===== config.mk =====
export PLATFORM = asap7
export DESIGN_NAME = enc_pwm_mixer
export DESIGN_NICKNAME = d
export VERILOG_FILES = /design/src/rtl/enc_pwm_mixer_pkg.sv /design/src/rtl/enc_pwm_mixer_channel.sv /design/src/rtl/enc_pwm_mixer.sv
export SDC_FILE = /design/constraint.sdc
export NUM_CORES = 1
export LEC_CHECK = 0
export BUFFER_PORTS_ARGS = -buffer_cell BUFx4_ASAP7_75t_R
export CORE_MARGIN = 1
export CORE_UTILIZATION = 23
export CORNER = WC
export CTS_BUF_LIST = BUFx4_ASAP7_75t_R BUFx8_ASAP7_75t_R
export CTS_CLUSTER_SIZE = 25
export DETAILED_ROUTE_END_ITERATION = 6
export PLACE_DENSITY = 0.48
export SETUP_SLACK_MARGIN = 2.0
export SKIP_LAST_GASP = 1
export SLEW_MARGIN = 20
export SYNTH_ARGS = -nofsm -noshare
export SYNTH_HDL_FRONTEND = slang
export SYNTH_HIERARCHICAL = 1
export SYNTH_MINIMUM_KEEP_SIZE = 0
export SYNTH_SLANG_ARGS = --single-unit

===== constraint.sdc =====
# times in ps, capacitances in fF
create_clock -name clk -period 540 [get_ports clk]
set_input_delay 108 -clock clk [delete_from_list [all_inputs] [get_ports clk]]
set_output_delay 108 -clock clk [all_outputs]
set_load 1 [all_outputs]

===== src/rtl/enc_pwm_mixer_pkg.sv =====
// Shared definitions for the encoder-to-PWM mixer: default widths, the
// encoder direction encoding and the readback select width helper.
package enc_pwm_mixer_pkg;

    localparam int DEF_CNT_W = 8;
    localparam int DEF_DB_W  = 4;

    // Debounced B level at the moment A rises.
    typedef enum logic {
        DIR_UP = 1'b0,
        DIR_DN = 1'b1
    } dir_e;

    function automatic int sel_width(input int n);
        return (n > 1) ? $clog2(n) : 1;
    endfunction

endpackage


===== src/rtl/enc_pwm_mixer_channel.sv =====
// One encoder channel: 2-FF synchronisers, strobe-sampled debounce,
// A-rise decode and the saturating/wrapping level register.
module enc_channel
    import enc_pwm_mixer_pkg::*;
#(
    parameter int CNT_W = DEF_CNT_W,
    parameter int WRAP  = 0,
    parameter int STEP  = 1
) (
    input  logic             clk,
    input  logic             rst_n,
    input  logic             ena,
    input  logic             strobe,
    input  logic             enc_a,
    input  logic             enc_b,
    output logic [CNT_W-1:0] level,
    output logic             step_p
);

    localparam logic [CNT_W:0] STEP_V = (CNT_W+1)'(STEP);

    logic [1:0]       a_sync_reg, b_sync_reg;
    logic             a_samp_reg, b_samp_reg;
    logic             a_db_reg, b_db_reg;
    logic             resync_reg;
    logic [CNT_W-1:0] level_reg, level_next;
    logic             step_reg;

    logic             a_sync, b_sync, a_db_next, b_db_next, rise, changed;
    logic [CNT_W:0]   sum, diff;
    logic [CNT_W-1:0] cand;
    dir_e             dir;

    always_comb begin
        a_sync    = a_sync_reg[1];
        b_sync    = b_sync_reg[1];
        a_db_next = (a_sync == a_samp_reg) ? a_sync : a_db_reg;
        b_db_next = (b_sync == b_samp_reg) ? b_sync : b_db_reg;
        // The first strobe after a disable only resamples, so edges seen while off are dropped.
        rise      = strobe && !resync_reg && a_db_next && !a_db_reg;
        dir       = dir_e'(b_db_next);
        sum       = {1'b0, level_reg} + STEP_V;
        diff      = {1'b0, level_reg} - STEP_V;
        if (dir == DIR_UP)
            cand = (sum[CNT_W] && (WRAP == 0)) ? '1 : sum[CNT_W-1:0];
        else
            cand = (diff[CNT_W] && (WRAP == 0)) ? '0 : diff[CNT_W-1:0];
        level_next = rise ? cand : level_reg;
        changed    = rise && (cand != level_reg);
    end

    always_ff @(posedge clk or negedge rst_n) begin
        if (!rst_n) begin
            a_sync_reg <= '0;
            b_sync_reg <= '0;
            a_samp_reg <= 1'b0;
            b_samp_reg <= 1'b0;
            a_db_reg   <= 1'b0;
            b_db_reg   <= 1'b0;
            resync_reg <= 1'b0;
            level_reg  <= '0;
            step_reg   <= 1'b0;
        end else begin
            a_sync_reg <= {a_sync_reg[0], enc_a};
            b_sync_reg <= {b_sync_reg[0], enc_b};
            if (!ena) begin
                resync_reg <= 1'b1;
            end else if (strobe) begin
                a_samp_reg <= a_sync;
                b_samp_reg <= b_sync;
                if (resync_reg) begin
                    a_db_reg   <= a_sync;
                    b_db_reg   <= b_sync;
                    resync_reg <= 1'b0;
                end else begin
                    a_db_reg <= a_db_next;
                    b_db_reg <= b_db_next;
                end
            end
            level_reg <= level_next;
            step_reg  <= changed;
        end
    end

    assign level  = level_reg;
    assign step_p = step_reg;

endmodule


===== src/rtl/enc_pwm_mixer.sv =====
// N-channel encoder-to-PWM mixer: shared debounce prescaler and PWM counter,
// per-channel comparators and the registered level readback mux.
module enc_pwm_mixer
    import enc_pwm_mixer_pkg::*;
#(
    parameter int NUM_CH = 3,
    parameter int CNT_W  = DEF_CNT_W,
    parameter int DB_W   = DEF_DB_W,
    parameter int WRAP   = 0,
    parameter int STEP   = 1,
    localparam int SEL_W = sel_width(NUM_CH)
) (
    input  logic              clk,
    input  logic              rst_n,
    input  logic              ena,
    input  logic [NUM_CH-1:0] enc_a,
    input  logic [NUM_CH-1:0] enc_b,
    input  logic [SEL_W-1:0]  sel,
    output logic [NUM_CH-1:0] pwm_out,
    output logic [CNT_W-1:0]  level_o,
    output logic [NUM_CH-1:0] step_p
);

    logic [DB_W-1:0]   presc_reg;
    logic [CNT_W-1:0]  pwm_cnt_reg;
    logic [NUM_CH-1:0] pwm_reg;
    logic [CNT_W-1:0]  level_o_reg, level_o_next;
    logic              strobe;
    logic [NUM_CH-1:0] cmp;
    logic [CNT_W-1:0]  level_w [NUM_CH];

    // Strobe fires in the cycle the prescaler wraps back to 0.
    assign strobe = ena && (presc_reg == '1);

    generate
        for (genvar gi = 0; gi < NUM_CH; gi++) begin : g_ch
            enc_channel #(
                .CNT_W (CNT_W),
                .WRAP  (WRAP),
                .STEP  (STEP)
            ) u_ch (
                .clk    (clk),
                .rst_n  (rst_n),
                .ena    (ena),
                .strobe (strobe),
                .enc_a  (enc_a[gi]),
                .enc_b  (enc_b[gi]),
                .level  (level_w[gi]),
                .step_p (step_p[gi])
            );
            assign cmp[gi] = (pwm_cnt_reg < level_w[gi]);
        end
    endgenerate

    always_comb begin
        level_o_next = '0;
        for (int i = 0; i < NUM_CH; i++) begin
            if (sel == SEL_W'(i))
                level_o_next = level_w[i];
        end
    end

    always_ff @(posedge clk or negedge rst_n) begin
        if (!rst_n) begin
            presc_reg   <= '0;
            pwm_cnt_reg <= '0;
            pwm_reg     <= '0;
            level_o_reg <= '0;
        end else begin
            if (ena) begin
                presc_reg   <= presc_reg + 1'b1;
                pwm_cnt_reg <= pwm_cnt_reg + 1'b1;
            end
            pwm_reg     <= ena ? cmp : '0;
            level_o_reg <= level_o_next;
        end
    end

    assign pwm_out = pwm_reg;
    assign level_o = level_o_reg;

endmodule


Yosys cells after proc, flatten, opt, wreduce, memory -nomap -nowiden
Index checks and enable logic that the tools add are counted.

Equality and inequality tests: 13. Add/sub/neg operators: 8. Reduce and logical (&&, ||, !) cells: 17. Muxes and demuxes: 27. $lt $le $gt $ge: 3.

Operators with widths (count): 8-bit 2-to-1 mux (12); 8-bit by 1-bit adder with 9-bit output (second input constant) (3); 8-bit by 1-bit subtractor with 9-bit output (second input constant) (3); 8-bit less-than comparator (3); 8-bit != test (3); 1-bit 2-to-1 mux (14); 1-bit logical AND (11); 8-bit by 1-bit adder with 8-bit output (second input constant) (1); 1-bit == test (6); 4-bit by 1-bit adder with 4-bit output (second input constant) (1); 4-bit == test (second input constant) (1); 1-bit logical NOT (4); 3-bit 2-to-1 mux (1); 2-bit by 1-bit == test with 1-bit output (second input constant) (1); 2-bit == test (second input constant) (1); 2-bit logical NOT (1); 2-bit by 1-bit != test with 1-bit output (second input constant) (1); 2-bit AND reduction (1).

Register bits after elaboration: 75. Input bits: 11. Output and inout port bits: 14. Word-level logic and storage cells: 97.

Depth between registers and ports, before layout
Gate-level depths: netlist of the first run.

Depth in word-level cells: 6. Mapped depth: 10. Depth with buffers taken out: 8.

Modules after synthesis
Netlist of the first run, hierarchy kept.

By module, submodules not included: enc_channel (times used 3, area an instance 17.379 µm², seq. area each 6.823 µm², cells an instance 127); enc_pwm_mixer (times used 1, area an instance 23.663 µm², seq. area each 8.719 µm², cells an instance 159).

Worst setup path before layout of the first run
Ideal clock, no wire load.

Kind: input -> register. From: in ena. To: reg g_ch[0].u_ch.level_reg[4]. Path buffers: 2. Arrival: 595.2 ps. Stages on the path: 10. Setup time: 11.2 ps. Required time: 528.8 ps. Setup slack: -66.3 ps. Path through: INVx1 -> OR3x1 -> OR2x2 -> NOR2x1 -> INVx1 -> OR5x1 -> BUFx3 -> AO21x1 -> OA211x2 -> BUFx2.

Word-level cells in the longest chain between the ends: 4.

RTL lines: start: declaration (line enc_pwm_mixer.sv:15) `input logic ena,`; 1-bit logical AND (line enc_pwm_mixer.sv:33) `assign strobe = ena && (presc_reg == '1);`; via strobe (line enc_pwm_mixer.sv:28) `logic strobe;`; 1-bit logical AND; 1-bit logical AND (2 in series) (line enc_pwm_mixer_channel.sv:40) `rise = strobe && !resync_reg && a_db_next && !a_db_reg;`; end signal: assignment (line enc_pwm_mixer_channel.sv:80) `level_reg <= level_next;`; end: declaration (line enc_pwm_mixer_channel.sv:26) `logic [CNT_W-1:0] level_reg, level_next;`.

The timed path passes the listed nets, and every way through them passes these cells. A chain may end at the register's enable or synchronous reset.

Worst setup path in the final report of the first run
From: reg presc_reg[0]. To: reg g_ch[0].u_ch.level_reg[6].

Word-level cells in the longest chain between the ends: 5.

RTL lines: start: declaration (line enc_pwm_mixer.sv:24) `logic [DB_W-1:0] presc_reg;`; start signal: assignment (line enc_pwm_mixer.sv:71) `presc_reg <= presc_reg + 1'b1;`; 4-bit == test (line enc_pwm_mixer.sv:33); 1-bit logical AND (line enc_pwm_mixer.sv:33); via strobe (line enc_pwm_mixer.sv:28); 1-bit logical AND; 1-bit logical AND (2 in series) (line enc_pwm_mixer_channel.sv:40).

The timed path passes the listed nets, and every way through them passes these cells.

==> results of run 1 <==
## final cells by class
cell class / instances / area share
clock buffer: 9 / 0.01081
clock inverter: 7 / 0.01681
inverter: 71 / 0.03706
multi-input combinational: 343 / 0.4524
sequential: 77 / 0.3435
tap: 132 / 0.04529
tie: 77 / 0.03963
timing repair buffer: 53 / 0.05455
## worst register-to-register path, delay by kind of cell (launching register included)
kind                   cells  stage delay, ps
buffers and inverters      2              69
AND/OR/NAND/NOR            4             221
AO/OA/AOI/OAI              2              60
flip-flops                 1             115
## layout by cell type (no fill, tap or decap), types with 9 or more instances in the layout
master / synthesis / final
INVx1: 71 / 70
OA22x2: 11 / 11
OAI21x1: 9 / 9
OA21x2: 29 / 29
AO21x1: 26 / 23
OA211x2: 9 / 9
OR5x1: 13 / 13
OR3x1: 13 / 13
TIEHIx1: 4 / 77
NAND2x1: 42 / 42
AND4x1: 9 / 9
AO22x1: 20 / 20
OR4x1: 11 / 11
BUFx4: 0 / 33
AND2x2: 24 / 24
AO221x1: 12 / 12
XNOR2x2: 9 / 9
AOI21x1: 9 / 9
AND3x1: 20 / 20
NOR2x1: 15 / 14
BUFx2: 18 / 28
DFFASRHQNx1: 77 / 77
## metrics by stage
| stage | std cells | worst slack [ps] | total power, µW | util | hold WS [ps] |
|---|---|---|---|---|---|
| final | 769 | 50.96 | 440.9 | 0.2636 | 16.15 |
| after global routing | 769 | 28.64 | 460.5 | 0.2636 | 2.248 |
| after CTS | 769 | 42.70 | 444.9 | 0.2636 | 9.055 |
| after detailed placement | 753 | 10.88 | 355.7 | 0.2564 | 67.79 |
| after global placement | 753 | 15.24 | 356.3 | 0.2564 | 67.27 |
| after floorplan | 613 | 3.445 | 344.1 | - | 67.23 |
## routing by layer
layer	track usage	wire length (µm)	up-vias	share of wire
M1	-	-	1978	-
M2	0.1044	635	3007	0.43
M3	0.08830	732	190	0.49
M4	0.01042	70	24	0.047
M5	0.01595	42	0	0.028
M6	0	0	0	0
M7	0	0	-	0
## cells in the mapped netlist, types with 12 or more instances
master       number
AND2x2           24
OA21x2           29
NOR2x1           15
OR5x1            13
BUFx2            18
BUFx6f           18
AO221x1          12
AO21x1           26
OR3x1            13
AO22x1           20
AND3x1           20
NAND2x1          42
INVx1            71
DFFASRHQNx1      77
## how the worst max path moves through the flow
stage                             from                     to  slack [ps]
after detailed placement           ena  g_ch[0].u_ch/level[6]          11
final                     presc_reg[0]  g_ch[0].u_ch/level[6]          51
after global placement             ena  g_ch[0].u_ch/level[6]          15
after global routing      presc_reg[0]  g_ch[0].u_ch/level[6]          29
after floorplan                    ena  g_ch[0].u_ch/level[5]           3
after CTS                 presc_reg[0]  g_ch[0].u_ch/level[6]          43
## power by group through the flow
stage | registers (µW) | logic [µW] | clock network (µW)
after global placement | 178 | 178 | 0
after CTS | 175 | 178 | 92.0
after floorplan | 162 | 182 | 0
final | 175 | 178 | 88.6
after global routing | 177 | 187 | 96.4
after detailed placement | 178 | 178 | 0
## logic make-up (layout without fill, tap and decap cells)
family                   count (synthesis)  count (layout)  synth area share
XOR/XNOR                                22              22           0.04770
flip-flops                              77              77            0.3851
AO/OA/AOI/OAI                          143             143            0.2270
other                                    4              77          0.002308
adder cells (fa/ha/maj)                  7               7           0.01212
buffers and inverters                  116             140            0.1068
AND/OR/NAND/NOR                        171             171            0.2191
==> run_results.csv, run 1 <==
group,metric,value,unit
timing,fmax,2045,MHz
setup_path,path_delay_family,"simple AND/OR/NAND/NOR gates",
setup_path,reg2reg_from,"presc_reg[0]",
cells_and_area,antennaDiodeCount,0,
setup_path,worstSetupPathType,"reg2reg",
min_path,worstHoldEndpoint,"g_ch[2].u_ch/b_sync_reg[0]",
timing,max_slew_margin,0.3803,
cells_and_area,syn2layout_area_growth,12.12,%
placed_design,place_congestion,0.5233,
grt,grt_pass1_vias,4582,
cells_and_area,largest_reg_flops,24,
cells_and_area,drive_above_1_share,0.2904,
power_and_ir_drop,combPwrFrac,0.403,
routing,routedWlPerCell,1.925,µm
timing,tns,0,ps
cells_and_area,nets,643,
floorplan,rows,66,
grt,grt_usage,0.04485,
setup_path,path_buf_inv,2,
timing,rsz0062_at_grt,"false",
power_and_ir_drop,seqPwrFrac,0.396,
synth,synthCells,540,
setup_path,ff2ff_setup_slack,51,ps
synth,synth.top_cells.by_area,"DFFASRHQNx1, NAND2x1, INVx1",
grt,overflow,0,
synth,synth_top_area_cell,"DFFASRHQNx1",
cells_and_area,multi_input_area,38.45,µm²
synth,yosysTopAreaCellShare,0.3851,
routing,route.detailed.drc,0,
setup_path,critical_path_required,611,ps
power_and_ir_drop,cellLeakagePower,0.8202,µW
routing,drt_iter0_markers,161,
routing,dr.pass1.iters,3,
setup_path,cp.arrival,560,ps
setup_path,crit_path_end_kind,"flip-flop",
routing,wl,1.480,mm
clock_network,cts_tree,"done",
cells_and_area,seqCellArea,29.19,µm²
floorplan,die_x,20.15,µm
floorplan,core,322.4,µm²
clock_network,htree_levels,3,
routing,antenna_left,0,
power_and_ir_drop,clock_power_share,0.201,
job,maxCapViolations,0,
cells_and_area,finish.instance_area,84.99,µm²
clock_network,postCtsSetupBuffers,0,
power_and_ir_drop,p_sw,168.6,µW
clock_network,cts_resized,0,
placed_design,place_area,82.64,µm²
synth,synth_seq_cells,77,
placed_design,io_buffers,24,
synth,syn_area,75.80,µm²
setup_path,timing.rr.end,"g_ch[0].u_ch/level[6]",
placed_design,dpl.hpwl,1.067,mm
min_path,hold_path_depth,1,
floorplan,initial_core_util,0.2351,
clock_network,clock-sinks,77,
min_path,hold_path.class,"in2reg",
timing,finalMaxSlewViolations,0,
routing,num_vias,5199,
setup_path,worst_r2r_path_depth,8,
power_and_ir_drop,swShare,0.3823,
timing,period_share,0.9056,
floorplan,ios,25,
setup_path,critPathSlowestCell,"DFFASRHQNx1",
min_path,min-delay-start,"enc_b[2]",
clock_network,cts_buffers,9,
setup_path,start_kind,"flip-flop",
synth,synth.distinct_cells,38,
power_and_ir_drop,power_density,5188,nW/µm²
grt,grt_max_degree,53,
clock_network,postCtsHoldBufs,0,
timing,period_needed,489.0,ps
floorplan,die_h,20.15,µm
timing,hold_viol_final,0,
setup_path,crit_fanout,6,
floorplan,dieArea,406.2,µm²
cells_and_area,fill_cells,1454,
synth,syn_avg_cell_area,0.1404,µm²
outcome,status,"completed",
timing,setup_viol,0,
power_and_ir_drop,internal-power,271.5,µW
grt,grt_pass1_wl,2.344,mm
setup_path,path_cells,"OR3x1, OR2x2, NOR2x2, INVx1, OR5x1, BUFx2, AOI211x1, OA22x2",
synth,yosysWarnings,35,
synth,async_flop_share,1.000,
setup_path,cp_num_cells,8,
routing,vias_per_cell,6.761,
clock_network,clk_path_buf_depth,2,
clock_network,clock_latency,97,ps
timing,worstMarginPinSlew,198.3,ps
clock_network,cts_root_buf,"BUFx4",
timing,fin_skew,7.627,ps
power_and_ir_drop,vdd_drop_max,0.001224,V
setup_path,cp_slowest_stage_delay,115,ps
synth,synth_flop_cell,"DFFASRHQNx1",
clock_network,clk_pin_slew,44,ps
synth,ys_seq_area_frac,0.3851,
(Power assumes the default switching activity.)
==> run 2: changes to the inputs <==
--- a/config.mk
+++ b/config.mk
@@ -7,12 +7,12 @@
 export LEC_CHECK = 0
 export BUFFER_PORTS_ARGS = -buffer_cell BUFx4_ASAP7_75t_R
 export CORE_MARGIN = 1
-export CORE_UTILIZATION = 23
+export CORE_UTILIZATION = 57
 export CORNER = WC
 export CTS_BUF_LIST = BUFx4_ASAP7_75t_R BUFx8_ASAP7_75t_R
 export CTS_CLUSTER_SIZE = 25
 export DETAILED_ROUTE_END_ITERATION = 6
-export PLACE_DENSITY = 0.48
+export PLACE_DENSITY = 0.88
 export SETUP_SLACK_MARGIN = 2.0
 export SKIP_LAST_GASP = 1
 export SLEW_MARGIN = 20
==> run 2 against run 1 <==
Clock skew decreased by 0.36 ps. Total power decreased by 1.7%. Sequential cell count unchanged. Non-clock buffer count decreased by 1. Count of clock-buffer cells in the layout unchanged.
==> run_results.csv, run 2 (synthesis gave the netlist of run 1 again) <==
group,metric,value,unit
grt,grt_pass1_wl,2.261,mm
cells_and_area,largest_reg_flops,24,
timing,hold_viol_final,0,
routing,m2Wirelength,455,µm
routing,vias_per_cell,7.428,
clock_network,cts_resized,0,
min_path,hold_path.class,"in2reg",
setup_path,path_buf_inv,2,
clock_network,postCtsSetupBuffers,0,
setup_path,cp.arrival,564,ps
grt,grt_max_degree,48,
floorplan,ios,25,
floorplan,dieArea,183.1,µm²
setup_path,start_kind,"flip-flop",
cells_and_area,final-instance-count-excl-fill,720,
clock_network,clock-sinks,77,
clock_network,cts_buffers,9,
setup_path,ff2ff_setup_slack,44,ps
clock_network,clk_pin_slew,41,ps
routing,route.detailed.drc,0,
routing,num_vias,5348,
setup_path,crit_fanout,6,
clock_network,clock_latency,95,ps
floorplan,rows,42,
setup_path,cp_num_cells,8,
floorplan,core,130.4,µm²
setup_path,reg2reg_from,"presc_reg[0]",
setup_path,worst_r2r_path_depth,8,
clock_network,cts_root_buf,"BUFx4",
routing,wl_m4,150,µm
power_and_ir_drop,cellLeakagePower,0.8133,µW
setup_path,critical_path_required,608,ps
setup_path,path_delay_family,"simple AND/OR/NAND/NOR gates",
grt,grt_use_m2,0.2079,
routing,dr_wl_m3,727,µm
routing,drt_iter0_markers,158,
floorplan,die_x,13.53,µm
timing,rsz0062_at_grt,"false",
floorplan,die_h,13.53,µm
cells_and_area,syn2layout_area_growth,9.099,%
cells_and_area,nets,642,
timing,tns,0,ps
outcome,status,"completed",
setup_path,crit_start,"presc_reg[0]",
cells_and_area,finish.instance_area,82.70,µm²
clock_network,cts_tree,"done",
setup_path,path_cells,"OR3x1, OR2x2, NOR2x2, INVx1, OR5x1, BUFx2, AOI211x1, OA22x2",
timing,period_share,0.9189,
grt,overflow,0,
setup_path,cp-endpoint,"g_ch[0].u_ch/level[6]",
grt,grt_busiest_layer,"M3",
power_and_ir_drop,vdd_drop_max,0.002430,V
timing,worstMarginPinSlew,191.2,ps
timing,fmax,2015,MHz
placed_design,dpl.hpwl,1.011,mm
timing,finalMaxSlewViolations,0,
placed_design,place_inst,704,
setup_path,cp_slowest_stage_delay,115,ps
cells_and_area,utilization,0.6340,
setup_path,critPathSlowestCell,"DFFASRHQNx1",
routing,antenna_left,0,
placed_design,io_buffers,24,
placed_design,place_congestion,0.5515,
routing,wl,1.363,mm
clock_network,clk_path_buf_depth,2,
setup_path,crit_path_end_kind,"flip-flop",
floorplan,initial_core_util,0.5811,
clock_network,postCtsHoldBufs,0,
power_and_ir_drop,power_density,5241,nW/µm²
timing,max_slew_margin,0.4026,
timing,setup_viol,0,
timing,fin_skew,7.271,ps
placed_design,place_area,81.17,µm²
routing,routedWlPerCell,1.893,µm
grt,grtUsagem3,0.2097,
setup_path,timing.rr.end,"g_ch[0].u_ch/level[6]",
clock_network,htree_levels,3,
grt,grt_usage,0.09515,
job,maxCapViolations,0,
grt,grt_pass1_vias,4843,
timing,period_needed,496.2,ps
grt,grtUsagem4,0.01987,
routing,dr.pass1.iters,4,
setup_path,worstSetupPathType,"reg2reg",
cells_and_area,drive_above_1_share,0.2893,
cells_and_area,antennaDiodeCount,0,
cells_and_area,layout_common_cells,"DFFASRHQNx1, TIEHIx1, INVx1, NAND2x1, BUFx4",
==> run 2: cell types whose count changed in the layout (fill, tap and decap cells not counted), sizes merged <==
cell	change
BUF	-1
CKINVDC	-3
INV	+3
==> run 2: worst min-delay path by stage <==
stage / cells past startpoint / slack, ps / from / to
6_report: 1 / 18 / enc_a[0] / g_ch[0].u_ch/a_sync_reg[0]
5_1_grt: 1 / 11 / enc_b[2] / g_ch[2].u_ch/b_sync_reg[0]
4_1_cts: 1 / 18 / enc_a[0] / g_ch[0].u_ch/a_sync_reg[0]
3_5_place_dp: 1 / 69 / g_ch[2].u_ch/a_sync_reg[0] / g_ch[2].u_ch/a_sync_reg[1]
3_3_place_gp: 1 / 67 / g_ch[1].u_ch/b_sync_reg[0] / g_ch[1].u_ch/b_sync_reg[1]
2_1_floorplan: 1 / 67 / g_ch[0].u_ch/a_sync_reg[0] / g_ch[0].u_ch/a_sync_reg[1]
==> run 2: metrics by stage <==
| step | total power [µW] | setup slack (ps) | hold slack (ps) |
|---|---|---|---|
| 6_report | 433.4 | 43.77 | 18.32 |
| 5_1_grt | 448.2 | 27.72 | 11.40 |
| 4_1_cts | 431.8 | 43.66 | 17.52 |
| 3_5_place_dp | 354.7 | 11.35 | 68.51 |
| 3_3_place_gp | 348.6 | 16.90 | 67.19 |
| 2_1_floorplan | 344.1 | 3.445 | 67.23 |
==> run 2: cell type report <==
type	instances	area, µm²
clock inverter	7	0.6124
tie	77	3.368
sequential	77	29.19
inverter	71	3.149
timing repair buffer	52	4.564
clock buffer	9	0.9185
tap	84	2.449
fill	651	47.73
multi-input combinational	343	38.45
==> run 2: where the power goes <==
group	internal, µW	leakage (µW)	switching [µW]
registers	141	0.177	33.6
clock network	28.8	0.0248	50.6
logic	99.2	0.612	79.5
==> run 2: worst register-to-register path, stage delays in order, from the launching register on <==
cell	delay (ps)
DFFASRHQNx1	115
OR3x1	57
OR2x2	46
NOR2x2	30
INVx1	19
OR5x1	89
BUFx2	55
AOI211x1	24
OA22x2	36
==> run 2: metal layers <==
metal,vias to the layer above,share of wire
M1,1976,-
M2,2963,0.33
M3,374,0.53
M4,35,0.11
M5,0,0.022
M6,0,0
M7,-,0
==> run 3: changes to the inputs <==
--- a/config.mk
+++ b/config.mk
@@ -18,6 +18,4 @@
 export SLEW_MARGIN = 20
 export SYNTH_ARGS = -nofsm -noshare
 export SYNTH_HDL_FRONTEND = slang
-export SYNTH_HIERARCHICAL = 1
-export SYNTH_MINIMUM_KEEP_SIZE = 0
 export SYNTH_SLANG_ARGS = --single-unit
==> run 3 against run 2 <==
Core utilization up 2.9 points. Via count down 4.4%. Critical path depth down 3. Sequential power up 5%. Maximum frequency up 3.7%. Worst setup slack better by 18 ps. Cell count down 4.0%. Global-route usage up 0.26 points. Largest cell class unchanged. Area after synthesis down 7.3%.
==> run_results.csv, run 3 <==
group,metric,value,unit
synth,ys_seq_area_frac,0.4044,
grt,grt_max_degree,73,
grt,grt_pass1_vias,4711,
clock_network,postCtsSetupBuffers,0,
setup_path,crit_fanout,9,
setup_path,reg2reg_from,"g_ch[1].u_ch.level[0]",
outcome,status,"completed",
job,maxCapViolations,0,
setup_path,path_cells,"OR5x1, OR5x1, AND4x1, OA211x2, AOI211x1",
routing,dr.pass1.iters,4,
clock_network,clk_path_buf_depth,2,
clock_network,cts_root_buf,"BUFx4",
synth,syn_area,70.31,µm²
timing,period_share,0.8864,
synth,synthCells,511,
timing,setup_viol,0,
routing,wl,1.309,mm
routing,vias_per_cell,7.401,
cells_and_area,multi_input_area,35.49,µm²
floorplan,rows,40,
routing,wl_m4,155,µm
routing,m2Wirelength,422,µm
synth,synth_most_common_cell,"DFFASRHQNx1",
clock_network,htree_levels,3,
timing,hold_viol_final,0,
setup_path,critical_path_required,604,ps
power_and_ir_drop,vdd_drop_max,0.002898,V
placed_design,dp_slack,43.35,ps
floorplan,dieArea,171.7,µm²
cells_and_area,finish.instance_area,79.29,µm²
timing,worstMarginPinSlew,158.6,ps
synth,async_flop_share,1.000,
clock_network,clk_pin_slew,35,ps
timing,rsz0062_at_grt,"false",
placed_design,place_area,77.08,µm²
cells_and_area,syn2layout_area_growth,12.77,%
synth,synth.distinct_cells,38,
cells_and_area,drive_above_1_share,0.2897,
setup_path,ff2ff_setup_slack,61,ps
power_and_ir_drop,cellLeakagePower,0.8195,µW
clock_network,clock-sinks,75,
synth,yosysTopAreaCellShare,0.4044,
synth,yosysWarnings,1,
setup_path,cpMostUsedCell,"OR5x1",
cells_and_area,largest_reg_flops,24,
placed_design,place_inst,674,
cells_and_area,seqCellArea,28.43,µm²
setup_path,critPathSlowestCell,"OR5x1",
grt,grt_usage,0.09776,
clock_network,clock_latency,93,ps
cells_and_area,nets,618,
timing,finalMaxSlewViolations,0,
timing,max_slew_margin,0.5045,
placed_design,io_buffers,24,
grt,grt_pass1_wl,2.159,mm
routing,dr_wl_m3,707,µm
setup_path,cp.arrival,543,ps
setup_path,cp_slowest_stage_delay,106,ps
floorplan,ios,25,
timing,layout_setup_ws,61.36,ps
routing,drt_iter0_markers,120,
setup_path,cp_num_cells,5,
synth,synth_common_cells,"DFFASRHQNx1, INVx1, AO21x1",
setup_path,worst_r2r_path_depth,5,
routing,route.detailed.drc,0,
timing,fmax,2089,MHz
routing,antenna_left,0,
placed_design,place_congestion,0.5546,
grt,overflow,0,
routing,routedWlPerCell,1.894,µm
setup_path,path_buf_inv,0,
setup_path,crit_path_end_kind,"flip-flop",
clock_network,cts_buffers,9,
synth,synth_top_area_cell,"DFFASRHQNx1",
floorplan,core,119.6,µm²
setup_path,worstSetupPathType,"reg2reg",
cells_and_area,layout_common_cells,"DFFASRHQNx1, TIEHIx1, INVx1, AO21x1, BUFx4",
setup_path,start_kind,"flip-flop",
floorplan,die_h,13.11,µm
synth,syn_avg_cell_area,0.1376,µm²
routing,num_vias,5114,
min_path,hold_path.class,"in2async",
timing,tns,0,ps
synth,synth.top_cells.by_area,"DFFASRHQNx1, AO21x1, INVx1",
cells_and_area,fill_cells,603,
clock_network,cts_resized,0,
cells_and_area,antennaDiodeCount,0,
clock_network,postCtsHoldBufs,0,
power_and_ir_drop,power_density,5492,nW/µm²
clock_network,cts_tree,"done",
floorplan,initial_core_util,0.5881,
synth,synth_seq_cells,75,
floorplan,die_x,13.11,µm
power_and_ir_drop,p_total,435.4,µW
timing,period_needed,478.6,ps
cells_and_area,final-instance-count-excl-fill,691,
timing,fin_skew,7.152,ps
placed_design,dpl.hpwl,967,µm
setup_path,timing.rr.end,"g_ch[1].u_ch.level[3]",
synth,synth_flop_cell,"DFFASRHQNx1",
setup_path,path_delay_family,"simple AND/OR/NAND/NOR gates",
run 3: cell families after synthesis:
logic type,Yosys count,synth area share
fa+ha+maj,6,0.01120
xor+xnor,18,0.04106
compound gates,151,0.2543
simple gates,148,0.1983
flops,75,0.4044
buf+inv,112,0.09021
other cells,1,0.0006221
run 3: routing by layer:
layer / vias to the layer above / GRT usage / part of all wire
M1: 1909 / - / -
M2: 2826 / 0.2144 / 0.32
M3: 354 / 0.2130 / 0.54
M4: 25 / 0.02085 / 0.12
M5: 0 / 0.02886 / 0.018
M6: 0 / 0 / 0
M7: - / 0 / 0
run 3: worst max-delay path by stage:
stage	startpoint	endpoint	slack, ps
after floorplan	ena	g_ch[1].u_ch.level[0]	49
after global placement	ena	g_ch[1].u_ch.level[0]	52
after detailed placement	ena	g_ch[1].u_ch.level[2]	43
after CTS	g_ch[1].u_ch.level[0]	g_ch[1].u_ch.level[3]	65
after global routing	g_ch[1].u_ch.level[0]	g_ch[1].u_ch.level[3]	44
final	g_ch[1].u_ch.level[0]	g_ch[1].u_ch.level[3]	61
run 3: where the power goes:
part           switching (µW)  total [µW]  internal, µW
combinational            82.0         173          90.5
clock                    42.3        79.5          37.1
sequential               33.6         183           149
total                     158         435           277
run 3: worst register-to-register path: stages (launching register included):
cell and delay [ps]:
DFFASRHQNx1 100, OR5x1 107, OR5x1 77, AND4x1 63
OA211x2 83, AOI211x1 22
run 3: through the flow:
stage / hold slack, ps / util
2_1_floorplan: 67.23 / -
3_3_place_gp: 67.66 / 0.6448
3_5_place_dp: 68.20 / 0.6448
4_1_cts: 19.49 / 0.6577
5_1_grt: 0.8659 / 0.6632
6_report: 8.511 / 0.6632
run 3: cell type report:
cell class,instances,area share
Clock buffer,13,0.01765
Multi-Input combinational cell,323,0.4476
Tap cell,80,0.02942
Tie cell,75,0.04138
Inverter,69,0.03862
Sequential cell,75,0.3586
Timing Repair Buffer,54,0.06491
Clock inverter,2,0.001839
